[src/rtl/boot_pkg.sv]
// boot_pkg: shared state encoding and constants for the UART boot loader.
package boot_pkg;
  typedef enum logic [2:0] {LEN, DATA, ACK, DONE, ERR} state_t;
  localparam logic [7:0] BOOT_ACK_BYTE = 8'hAA;
  localparam int LEN_BYTES = 4;
endpackage

[src/rtl/boot_loader_if.sv]
// boot_loader_if: boot loader bus bundle.
// master = loader side (takes uart_rx bytes/ferr and tx_busy, drives uart_tx, imem write port, core_rst, done, err);
// slave = the surrounding system.
interface boot_loader_if #(parameter int ADDR_W = 32);
  logic [7:0]        rx_data;
  logic              rx_ready;
  logic              ferr;
  logic              tx_busy;
  logic [7:0]        tx_data;
  logic              tx_start;
  logic              imem_we;
  logic [ADDR_W-1:0] imem_addr;
  logic [31:0]       imem_wdata;
  logic              core_rst;
  logic              done;
  logic              err;
  modport master (
    input  rx_data, rx_ready, ferr, tx_busy,
    output tx_data, tx_start, imem_we, imem_addr, imem_wdata, core_rst, done, err
  );
  modport slave (
    output rx_data, rx_ready, ferr, tx_busy,
    input  tx_data, tx_start, imem_we, imem_addr, imem_wdata, core_rst, done, err
  );
endinterface

[src/rtl/boot_byte_asm.sv]
// boot_byte_asm: takes one byte per rx_ready rising edge and packs four bytes LSB-first into a word.
// Ports: clk, rstn, rx_data_i/rx_ready_i (uart_rx), word_valid_o (one-cycle pulse with the 4th byte), word_o.
module boot_byte_asm (
  input  logic        clk,
  input  logic        rstn,
  input  logic [7:0]  rx_data_i,
  input  logic        rx_ready_i,
  output logic        word_valid_o,
  output logic [31:0] word_o
);
  logic        rx_ready_q;
  logic [23:0] sh_q;
  logic [1:0]  cnt_q;
  logic        take;
  assign take = rx_ready_i & ~rx_ready_q;
  // The word is presented combinationally with the 4th byte so the caller can register it on the accepting edge.
  assign word_valid_o = take & (cnt_q == 2'd3);
  assign word_o = {rx_data_i, sh_q};
  always_ff @(posedge clk or negedge rstn) begin
    if (!rstn) begin
      rx_ready_q <= 1'b0;
      sh_q       <= '0;
      cnt_q      <= '0;
    end else begin
      rx_ready_q <= rx_ready_i;
      if (take) begin
        sh_q  <= {rx_data_i, sh_q[23:8]};
        cnt_q <= cnt_q + 2'd1;
      end
    end
  end
endmodule

[src/rtl/boot_loader.sv]
// boot_loader: receives a word count and program words over UART, writes them to imem, then releases the core.
// Ports: clk, rstn (async active-low), bus (boot_loader_if.master).
// Optional BOOT_ACK_EN: sends 0xAA on uart_tx before completing the load.
module boot_loader
  import boot_pkg::*;
#(
  parameter int MAX_WORDS = 4096,
  parameter int ADDR_W    = 32
) (
  input  logic         clk,
  input  logic         rstn,
  boot_loader_if.master bus
);
  localparam int CW = $clog2(MAX_WORDS) + 1;
`ifdef BOOT_ACK_EN
  localparam state_t FIN = ACK;
`else
  localparam state_t FIN = DONE;
`endif
  state_t            state_q;
  logic [CW-1:0]     wcnt_q, n_q;
  logic [ADDR_W-1:0] addr_q;
  logic [31:0]       wdata_q;
  logic              we_q, done_q, err_q, core_rst_q;
  logic              word_valid;
  logic [31:0]       word;
  boot_byte_asm u_asm (
    .clk          (clk),
    .rstn         (rstn),
    .rx_data_i    (bus.rx_data),
    .rx_ready_i   (bus.rx_ready),
    .word_valid_o (word_valid),
    .word_o       (word)
  );
`ifdef BOOT_ACK_EN
  logic [7:0] tx_data_q;
  logic       tx_start_q;
  assign bus.tx_data  = tx_data_q;
  assign bus.tx_start = tx_start_q;
`else
  assign bus.tx_data  = '0;
  assign bus.tx_start = 1'b0;
`endif
  always_ff @(posedge clk or negedge rstn) begin
    if (!rstn) begin
      state_q    <= LEN;
      wcnt_q     <= '0;
      n_q        <= '0;
      addr_q     <= '0;
      wdata_q    <= '0;
      we_q       <= 1'b0;
      done_q     <= 1'b0;
      err_q      <= 1'b0;
      core_rst_q <= 1'b1;
`ifdef BOOT_ACK_EN
      tx_data_q  <= '0;
      tx_start_q <= 1'b0;
`endif
    end else begin
      we_q       <= 1'b0;
      // Core leaves reset one cycle after done rises; done never rises on the error path.
      core_rst_q <= ~done_q;
`ifdef BOOT_ACK_EN
      tx_data_q  <= '0;
      tx_start_q <= 1'b0;
`endif
      case (state_q)
        LEN: begin
          if (bus.ferr) begin
            state_q <= ERR;
            err_q   <= 1'b1;
          end else if (word_valid) begin
            if (word == '0) begin
              state_q <= FIN;
              done_q  <= (FIN == DONE);
            end else if (word > 32'(MAX_WORDS)) begin
              state_q <= ERR;
              err_q   <= 1'b1;
            end else begin
              n_q     <= word[CW-1:0];
              wcnt_q  <= '0;
              state_q <= DATA;
            end
          end
        end
        DATA: begin
          if (bus.ferr) begin
            state_q <= ERR;
            err_q   <= 1'b1;
          end else if (word_valid) begin
            we_q    <= 1'b1;
            wdata_q <= word;
            addr_q  <= ADDR_W'({wcnt_q, 2'b00});
            wcnt_q  <= wcnt_q + CW'(1);
            if (wcnt_q + CW'(1) == n_q) begin
              state_q <= FIN;
              done_q  <= (FIN == DONE);
            end
          end
        end
`ifdef BOOT_ACK_EN
        ACK: begin
          if (!bus.tx_busy) begin
            tx_data_q  <= BOOT_ACK_BYTE;
            tx_start_q <= 1'b1;
            state_q    <= DONE;
            done_q     <= 1'b1;
          end
        end
`endif
        default: ;
      endcase
    end
  end
  assign bus.imem_we    = we_q;
  assign bus.imem_addr  = addr_q;
  assign bus.imem_wdata = wdata_q;
  assign bus.core_rst   = core_rst_q;
  assign bus.done       = done_q;
  assign bus.err        = err_q;
endmodule
[src/flat_wrapper.sv]
// flat-port wrapper written by rule: the top's interface ports become plain ports
module boot_loader_flat import boot_pkg::*;
#(
  parameter int MAX_WORDS = 4096,
  parameter int ADDR_W    = 32
)
  (clk, rstn, bus_rx_data, bus_rx_ready, bus_ferr, bus_tx_busy, bus_tx_data, bus_tx_start, bus_imem_we, bus_imem_addr, bus_imem_wdata, bus_core_rst, bus_done, bus_err);
  boot_loader_if #(.ADDR_W(ADDR_W)) bus_i ();
  input  logic clk;
  input  logic rstn;
  input wire logic [$bits(bus_i.rx_data)-1:0] bus_rx_data;
  input wire logic [$bits(bus_i.rx_ready)-1:0] bus_rx_ready;
  input wire logic [$bits(bus_i.ferr)-1:0] bus_ferr;
  input wire logic [$bits(bus_i.tx_busy)-1:0] bus_tx_busy;
  output wire logic [$bits(bus_i.tx_data)-1:0] bus_tx_data;
  output wire logic [$bits(bus_i.tx_start)-1:0] bus_tx_start;
  output wire logic [$bits(bus_i.imem_we)-1:0] bus_imem_we;
  output wire logic [$bits(bus_i.imem_addr)-1:0] bus_imem_addr;
  output wire logic [$bits(bus_i.imem_wdata)-1:0] bus_imem_wdata;
  output wire logic [$bits(bus_i.core_rst)-1:0] bus_core_rst;
  output wire logic [$bits(bus_i.done)-1:0] bus_done;
  output wire logic [$bits(bus_i.err)-1:0] bus_err;
  assign bus_i.rx_data = bus_rx_data;
  assign bus_i.rx_ready = bus_rx_ready;
  assign bus_i.ferr = bus_ferr;
  assign bus_i.tx_busy = bus_tx_busy;
  assign bus_tx_data = bus_i.tx_data;
  assign bus_tx_start = bus_i.tx_start;
  assign bus_imem_we = bus_i.imem_we;
  assign bus_imem_addr = bus_i.imem_addr;
  assign bus_imem_wdata = bus_i.imem_wdata;
  assign bus_core_rst = bus_i.core_rst;
  assign bus_done = bus_i.done;
  assign bus_err = bus_i.err;
  boot_loader #(.MAX_WORDS(MAX_WORDS), .ADDR_W(ADDR_W)) u_core (.clk(clk), .rstn(rstn), .bus(bus_i));
endmodule
[config.mk]
export PLATFORM = asap7
export DESIGN_NAME = boot_loader_flat
export DESIGN_NICKNAME = d
export VERILOG_FILES = /design/src/rtl/boot_pkg.sv /design/src/rtl/boot_loader_if.sv /design/src/rtl/boot_byte_asm.sv /design/src/rtl/boot_loader.sv /design/src/flat_wrapper.sv
export SDC_FILE = /design/constraint.sdc
export NUM_CORES = 1
export LEC_CHECK = 0
export BUFFER_PORTS_ARGS = -buffer_cell BUFx3_ASAP7_75t_R
export CORE_MARGIN = 1.2
export CORE_UTILIZATION = 35
export CORNER = BC
export CTS_CLUSTER_DIAMETER = 50
export CTS_CLUSTER_SIZE = 28
export DETAILED_ROUTE_END_ITERATION = 10
export PLACE_DENSITY_LB_ADDON = 0.25
export SYNTH_ARGS = -nofsm -noshare
export SYNTH_HDL_FRONTEND = slang
export SYNTH_HIERARCHICAL = 1
export SYNTH_MINIMUM_KEEP_SIZE = 0
export SYNTH_SLANG_ARGS = --single-unit
export TNS_END_PERCENT = 20
[constraint.sdc]
# times in ps, capacitances in fF
create_clock -name clk -period 280 [get_ports clk]
set_input_delay 70 -clock clk [delete_from_list [all_inputs] [get_ports clk]]
set_output_delay 70 -clock clk [all_outputs]
set_load 1 [all_outputs]
# Word-level counts from Yosys, hierarchy flattened
# Index checks and enable logic that the tools add are counted.
[op_classes]
add_sub_neg = 2
magnitude_cmp = 1
eq_ne = 17
n_mux = 31
n_bitwise = 7
n_reduce_logical = 9
[ops]
columns = ["cell", "n"]
rows = [
  ["2-to-1 mux 13 bit", 6],
  ["greater-than comparator 32 x 13 -> 1 bit, second input constant", 1],
  ["zero test 32 bit", 1],
  ["one-hot mux 13 bit (2 select lines)", 1],
  ["2-to-1 mux 3 bit", 7],
  ["2-to-1 mux 1 bit", 14],
  ["inequality test 2 bit, second input constant", 7],
  ["AND reduction 7 bit", 2],
  ["adder 13 x 1 -> 13 bit, second input constant", 1],
  ["equality test 13 bit", 1],
  ["AND reduction 5 bit", 2],
  ["inequality test 3 bit, second input constant", 3],
  ["inequality test 3 x 2 -> 1 bit, second input constant", 2],
  ["one-hot mux 3 bit (2 select lines)", 1],
  ["inverter 1 bit", 5],
  ["inequality test 2 x 1 -> 1 bit, second input constant", 2],
  ["one-hot mux 1 bit (2 select lines)", 2],
  ["AND reduction 4 bit", 1],
  ["equality test 3 x 1 -> 1 bit, second input constant", 1],
  ["zero test 3 bit", 1],
  ["AND reduction 3 bit", 1],
  ["adder 2 x 1 -> 2 bit, second input constant", 1],
  ["AND 1 bit", 2],
  ["equality test 2 bit, second input constant", 1],
  ["nonzero test 2 bit", 1],
]
[word_totals]
ff_bits = 105
in_bits = 13
output_inout_bits = 77
elab_cells = 79

# Depth between registers and ports, before layout
# Gate-level depths: netlist of run 1.
[depth]
ltp_word = 6
depth_mapped = 13
mapped_depth_nobuf = 9

# Hierarchy
# Netlist of run 1, hierarchy kept.
[by_module_without_submodules]
columns = ["module", "instances", "cells_per_inst", "area_per_inst_um2"]
rows = [
  ["boot_loader", 1, 453, 62.913],
  ["boot_byte_asm", 1, 120, 18.604],
]

# Worst setup path before layout of run 1
# No wires, ideal clock.
[synth_timing]
path_type = "in2reg"
startpoint = "in bus_rx_ready"
endpoint = "reg u_core.addr_q[7] (netlist: u_core/bus.imem_addr[7])"
setup_ps = 14.6
arrival_time_ps = 276.0
t_required_ps = 265.4
path_slack_ps = -10.7
cell_stages = 13
path_buffers = 4
cell_sequence = "BUFx6f -> NAND2x2 -> OR3x1 -> INVx1 -> OA211x2 -> NAND2x1 -> OR2x2 -> BUFx3 -> INVx2 -> BUFx3 -> BUFx3 -> NAND2x1 -> OA21x2"
[synth_via]
elab_chain_cells = 3
[synth_lines]
columns = ["element", "line", "text"]
rows = [
  ["start, declared", "flat_wrapper.sv:12", "input wire logic [$bits(bus_i.rx_ready)-1:0] bus_rx_ready;"],
  ["AND 1 bit", "boot_byte_asm.sv:15", "assign take = rx_ready_i & ~rx_ready_q;"],
  ["AND 1 bit", "boot_byte_asm.sv:17", "assign word_valid_o = take & (cnt_q == 2'd3);"],
  ["net u_core.word_valid", "boot_loader.sv:25", "logic word_valid;"],
  ["AND reduction 3 bit (no line)", "-", ""],
  ["end signal, assigned", "boot_loader.sv:93", "addr_q <= ADDR_W'({wcnt_q, 2'b00});"],
  ["end, declared", "boot_loader.sv:22", "logic [ADDR_W-1:0] addr_q;"],
]
# The timed path passes the listed nets, and every way through them passes these cells.
# A chain may end at the register's enable or synchronous reset.

# Worst setup path in the final report of run 1
[layout_timing]
startpoint = "reg u_core.u_asm.rx_ready_q"
endpoint = "reg u_core.wdata_q[3] (netlist: u_core/bus.imem_wdata[3])"
[layout_via]
elab_chain_cells = 4
[layout_lines]
columns = ["element", "line", "text"]
rows = [
  ["start, declared", "boot_byte_asm.sv:11", "logic rx_ready_q;"],
  ["start signal, assigned", "boot_byte_asm.sv:25", "rx_ready_q <= rx_ready_i;"],
  ["inverter 1 bit", "boot_byte_asm.sv:15", ""],
  ["AND 1 bit", "boot_byte_asm.sv:15", ""],
  ["AND 1 bit", "boot_byte_asm.sv:17", ""],
  ["net u_core.word_valid", "boot_loader.sv:25", ""],
  ["AND reduction 3 bit (no line)", "-", ""],
  ["end signal, assigned", "boot_loader.sv:92", "wdata_q <= word;"],
  ["end, declared", "boot_loader.sv:23", "logic [31:0] wdata_q;"],
]
# The timed path passes the listed nets, and every way through them passes these cells.

==> results.md, run 1 <==
- Outcome: finished, final reports clean
- CP startpoint: u_core/u_asm/rx_ready_q
- PwrDens: 9621 nW/um2
- DR pass1 iterations: 4
- Worst slew pin tran: 133.7 ps
- HP Class: input pin to async pin
- HPWL after DPL: 1136 um
- DRT iter0 DRCs: 97
- VDD IR max: 0.003366 V
- DIE WIDTH: 17.66 um
- First-pass GRT wire length: 2464 um
- Sequential standard cell area: 39.80 um2
- Area Growth Syn to Fin: 15.01%
- Clock Skew: 4.388 ps
- Pleak: 52.20 nW
- WS Path Type: flop to flop
- Fin util: 41.60%
- Number of global-route vias before repair: 4974
- Root Buffer: BUFx4
- Footprint of the multi-input gates: 31.30 um2
- Period utilisation layout: 88.48%
- Ports: 90
- GRT overflow: 0
- Warnings from Yosys: 34
- RSZ-0062 raised after global routing: false
- Dominant cells by area after synthesis: DFFASRHQNx1 (49%), OA21x2 (5.5%), INVx1 (5.2%)
- Synth Area per Inst: 0.1423 um2
- Post-CTS Setup Inserts: 0
- Post-cts hold buffer count: 0
- Hold violation count in the final report: 0
- Clk buf depth: 2
- Share of layout cells above drive strength 1: 32.19%
- WP data required: 317 ps
- Setup ws final: 32.26 ps
- Placement Rows: 55
- Antenna diodes: 0
- Crit-path max FO: 31
- Post-Synthesis Cells: 573
- Total GRT Usage: 6.095%
- Cell Area, Placed: 91.66 um2
- CTS Sinks: 105
- Synth async-reset ratio: 100.0%
- Floorplan core area: 225.3 um2
- Die area: 311.9 um2
- Area share of the largest cell type after synthesis: 48.83%
- GPL Wtd Cong: 0.5420
- Tmin final: 247.7 ps
- Worst-path clk slew: 26 ps
- Drt via density: 6.106
- Cell taking the most area after synthesis: DFFASRHQNx1
- Post-synthesis cell type count: 42
- CTS Buf Count: 9
- Sequential-to-total area share from yosys stat: 48.83%
- TritonCTS clock tree: built
- Final #Nets: 738
- Relative slew margins: 58.22%
- Slew Viols, Final: 0
- Final instance area: 93.75 um2
- Clock latency on the worst-skew pair: 51 ps
- Fillers: 1141
- Setup slack, reg-to-reg: 32 ps
- Largest net degree at the start of global routing: 54
- Setup_tns: 0 ps
- Total number of vias: 5129
- Remaining antenna violation count: 0
- Max Freq: 4.037 GHz
- DR WL/cell: 1.815 um
- Finish-stage setup viols: 0
- Register bit total from synthesis: 105
- RR Startpoint: u_core/u_asm/rx_ready_q
- CP Launch Type: flop
- H-tree level count: 3
- Buffers on Ports: 60
- Initial Util: 36.18%
- Pre-CTS setup slack: 11.44 ps
- Main synth FF type: DFFASRHQNx1
- Synth Cell Area: 81.52 um2
- Number of remaining DRC errors: 0
- Routed wire length: 1525 um
- Post-CTS Resized: 0
- Worst setup EP type: flop
- Worst Path Arrival: 285 ps
- DIE HEIGHT: 17.66 um
- Max Cap Viol: 0
[stage by stage]
step / instances / hold slack (ps) / power [mW]
2_1_floorplan: 703 / 28.68 / 0.5789
3_3_place_gp: 824 / 29.64 / 0.5945
3_5_place_dp: 824 / 29.84 / 0.5963
4_1_cts: 840 / 22.23 / 0.9067
5_1_grt: 840 / 21.65 / 0.9330
6_report: 840 / 23.09 / 0.9019
[registers in the layout, indices dropped and copies added, names as in the netlist]
register and count:
u_core/bus.imem_wdata 32, u_core/u_asm/sh_q 24, u_core/bus.imem_addr 13, u_core/n_q 13, u_core/wcnt_q 13, u_core/state_q 3
u_core/u_asm/cnt_q 2, u_core/bus.core_rst 1, u_core/bus.done 1, u_core/bus.err 1, u_core/bus.imem_we 1, u_core/u_asm/rx_ready_q 1
[placed cells by master, fill, tap and decap left out, types with 2 or more instances in the layout]
master | Yosys | layout
DFFASRHQNx1 | 105 | 105
TIEHIx1 | 2 | 105
INVx1 | 97 | 97
BUFx3 | 9 | 76
AO21x1 | 48 | 48
OA21x2 | 44 | 44
AND2x2 | 43 | 43
NAND2x1 | 32 | 31
TIELOx1 | 1 | 28
OR3x1 | 13 | 13
NAND2x2 | 11 | 12
AND3x1 | 12 | 12
OR4x1 | 10 | 10
AO21x2 | 10 | 10
BUFx4 | 0 | 9
AOI21x1 | 9 | 9
NOR2x1 | 8 | 8
OAI21x1 | 8 | 8
OR2x2 | 7 | 7
XNOR2x2 | 7 | 7
OA31x2 | 5 | 5
AO32x1 | 4 | 4
BUFx6f | 5 | 4
INVx5 | 0 | 3
OA211x2 | 3 | 3
AO22x1 | 3 | 3
AO31x2 | 3 | 3
CKINVDCx6p67 | 0 | 2
OR5x1 | 2 | 2
NOR3x1 | 2 | 2
AOI211x1 | 2 | 2
AOI221x1 | 2 | 2
XOR2x2 | 2 | 2
[critical path, stage by stage, from the launching register on]
cell	delay, ps
DFFASRHQNx1	52
NAND2x2	9
OR3x1	23
INVx1	9
OA211x2	26
NAND2x2	10
OR2x2	22
INVx2	11
BUFx6f	17
AND2x2	23
AO21x1	12
[cell usage after synthesis, types with 2 or more instances]
| cell type | count |
|---|---|
| OR2x2 | 7 |
| AO21x2 | 10 |
| AND3x1 | 12 |
| OR3x1 | 13 |
| BUFx4f | 3 |
| BUFx12f | 2 |
| OA21x2 | 44 |
| NAND2x2 | 11 |
| BUFx3 | 9 |
| AO21x1 | 48 |
| NOR2x1 | 8 |
| BUFx6f | 5 |
| OR4x1 | 10 |
| OAI21x1 | 8 |
| AO32x1 | 4 |
| INVx1 | 97 |
| AND2x2 | 43 |
| AOI211x1 | 2 |
| NOR3x1 | 2 |
| AOI21x1 | 9 |
| OA211x2 | 3 |
| TIEHIx1 | 2 |
| BUFx2 | 50 |
| OA31x2 | 5 |
| XOR2x2 | 2 |
| AOI221x1 | 2 |
| XNOR2x2 | 7 |
| DFFASRHQNx1 | 105 |
| OR5x1 | 2 |
| AO31x2 | 3 |
| AO22x1 | 3 |
| NAND2x1 | 32 |
[area by class of cell]
class	instances	area share, %
clock buffers	9	0.9798
clock inverters	7	1.244
inverters	98	4.588
multi-input cells	298	33.39
flip-flops and latches	105	42.46
well taps	110	3.421
tie cells	133	6.205
repair buffers	80	7.714
[cells by family (layout without fill, tap and decap cells)]
family          Yosys count  count (layout)  share of synthesized area (%)
buf+inv                 167             194                          12.68
compound gates          144             144                          19.50
simple gates            144             144                          16.85
flops                   105             105                          48.83
xor+xnor                 10              10                          1.985
other cells               3             133                         0.1610
[path summary, 6_finish.rpt]
check | end | depth (start not counted)
setup / recovery | u_core/bus.imem_wdata[3] | 10
hold / removal | u_core/wcnt_q[8] | 1
setup reg to reg | u_core/bus.imem_wdata[3] | 10
hold reg to reg | u_core/bus.core_rst | 0
max in group asynchronous | u_core/u_asm/sh_q[12] | 2
min in group clk | u_core/bus.core_rst | 0
[power by group]
part           switching (mW)  internal, mW
combinational          0.0772        0.0506
clock                   0.218         0.100
sequential             0.0233         0.432
total                   0.319         0.583
[layer usage]
layer	wire [um]	vias to the layer above	part of all wire, %	track usage (%)
M1	-	1960	-	-
M2	613	2892	40	13.70
M3	757	221	50	12.45
M4	108	56	7.1	1.828
M5	46	0	3.0	1.802
M6	0	0	0	0
M7	0	-	0	0
Note: power is estimated with default switching activity, not from simulation.
==> inputs of run 2 (changes only) <==
- PLACE_DENSITY_LB_ADDON: 0.25 -> 0.12
==> results.md, run 2 (synthesis results as in run 1) <==
- Outcome: finished, final reports clean
- Initial Util: 36.18%
- Fillers: 1164
- Clock latency on the worst-skew pair: 50 ps
- Fin util: 41.43%
- Post-CTS Resized: 0
- Pleak: 52.26 nW
- Max reg flops: 32
- Commonest non-fill, non-tap cells in the layout: DFFASRHQNx1 (105), TIEHIx1 (105), INVx1 (97), BUFx3 (74), AO21x1 (48)
- Pre-CTS setup slack: 6.633 ps
- Post-cts hold buffer count: 0
- DIE WIDTH: 17.66 um
- Routed wire length: 1537 um
- Final instance area: 93.36 um2
- Worst-path clk slew: 23 ps
- CTS Buf Count: 9
- Remaining antenna violation count: 0
- TritonCTS clock tree: built
- Setup ws final: 32.27 ps
- Tmin final: 247.7 ps
- RR Startpoint: u_core/u_asm/rx_ready_q
- Area Growth Syn to Fin: 14.52%
- DR WL/cell: 1.834 um
- Number of global-route vias before repair: 5010
- Final #Nets: 737
- Clk buf depth: 2
- H-tree level count: 3
- Period utilisation layout: 88.48%
- Total GRT Usage: 6.310%
- Post-CTS Setup Inserts: 0
- Clock Skew: 3.730 ps
- Layout Cells excl Fill: 838
- Placement Rows: 55
- Setup_tns: 0 ps
- Drt via density: 6.027
- Hold violation count in the final report: 0
- Largest net degree at the start of global routing: 43
- CP Launch Type: flop
- Ports: 90
- First-pass GRT wire length: 2517 um
- M2 wire length: 632 um
- DRT iter0 DRCs: 109
- Max Cap Viol: 0
- Buffers on Ports: 60
- GRT overflow: 0
- Floorplan core area: 225.3 um2
- Slew Viols, Final: 0
- DR pass1 iterations: 4
- VDD IR max: 0.002913 V
- CTS Sinks: 105
- Worst setup EP type: flop
- Root Buffer: BUFx4
- Finish-stage setup viols: 0
- Crit-path max FO: 29
- GPL Wtd Cong: 0.5442
- Routed wl M4: 99 um
- Share of layout cells above drive strength 1: 32.01%
- Relative slew margins: 57.66%
- HPWL after DPL: 1119 um
- RSZ-0062 raised after global routing: false
- WS Path Type: flop to flop
- Number of remaining DRC errors: 0
- Hold_ws: 26.88 ps
- HP Class: input pin to async pin
- Power Total: 914.4 uW
- Die area: 311.9 um2
- Placed Cells: 823
- PwrDens: 9795 nW/um2
- Antenna diodes: 0
- Total number of vias: 5051
- WP data required: 317 ps
- Max Freq: 4.037 GHz
- CP startpoint: u_core/u_asm/rx_ready_q
- DIE HEIGHT: 17.66 um
- Worst Path Arrival: 285 ps
- Worst slew pin tran: 135.5 ps
- M3 Routed Length: 753 um
- Cell Area, Placed: 91.64 um2
==> run 2: cell count changes in the layout (fill, tap and decap cells not counted), sizes merged <==
cell     change
CKINVDC      -2
INV          -2
BUF          +2
==> run 2: cell type report <==
cell class / instances / area (um2) / area share (%)
tap: 110 / 3.208 / 3.436
sequential: 105 / 39.80 / 42.64
clock buffer: 12 / 1.458 / 1.562
timing repair buffer: 79 / 7.203 / 7.715
multi-input combinational: 298 / 31.30 / 33.53
clock inverter: 3 / 0.2624 / 0.2811
tie: 133 / 5.817 / 6.231
inverter: 98 / 4.301 / 4.607
==> run 2: power by group <==
| part | leakage [nW] | internal, mW | switching (mW) | total, mW |
|---|---|---|---|---|
| sequential | 11.8 | 0.432 | 0.0234 | 0.456 |
| combinational | 39.0 | 0.0510 | 0.0768 | 0.128 |
| clock | 1.38 | 0.137 | 0.194 | 0.331 |
==> run 2: worst paths after layout <==
check | cells past startpoint | to | slack, ps
setup / recovery | 10 | u_core/wcnt_q[2] | 32
hold / removal | 1 | u_core/bus.done | 27
setup reg to reg | 10 | u_core/wcnt_q[2] | 32
hold reg to reg | 0 | u_core/bus.core_rst | 30
max in group asynchronous | 2 | u_core/u_asm/sh_q[6] | 184
min in group clk | 0 | u_core/bus.core_rst | 30
==> run 2: layer usage <==
metal  part of all wire, %  track usage [%]  up-vias
M2                      41            14.60     2841
M5                     3.4            2.171        0
M1                       -                -     1957
M3                      49            12.27      191
M4                     6.4            1.943       62
M6                       0                0        0
M7                       0                0        -
==> run 2: worst max-delay path: stages, from the launching register on <==
cell and delay [ps]:
DFFASRHQNx1 52, NAND2x2 9, OR3x1 23, INVx1 9
OA211x2 27, NAND2x2 10, OR2x2 22, INVx2 9
BUFx6f 19, AND2x2 24, AO32x1 18
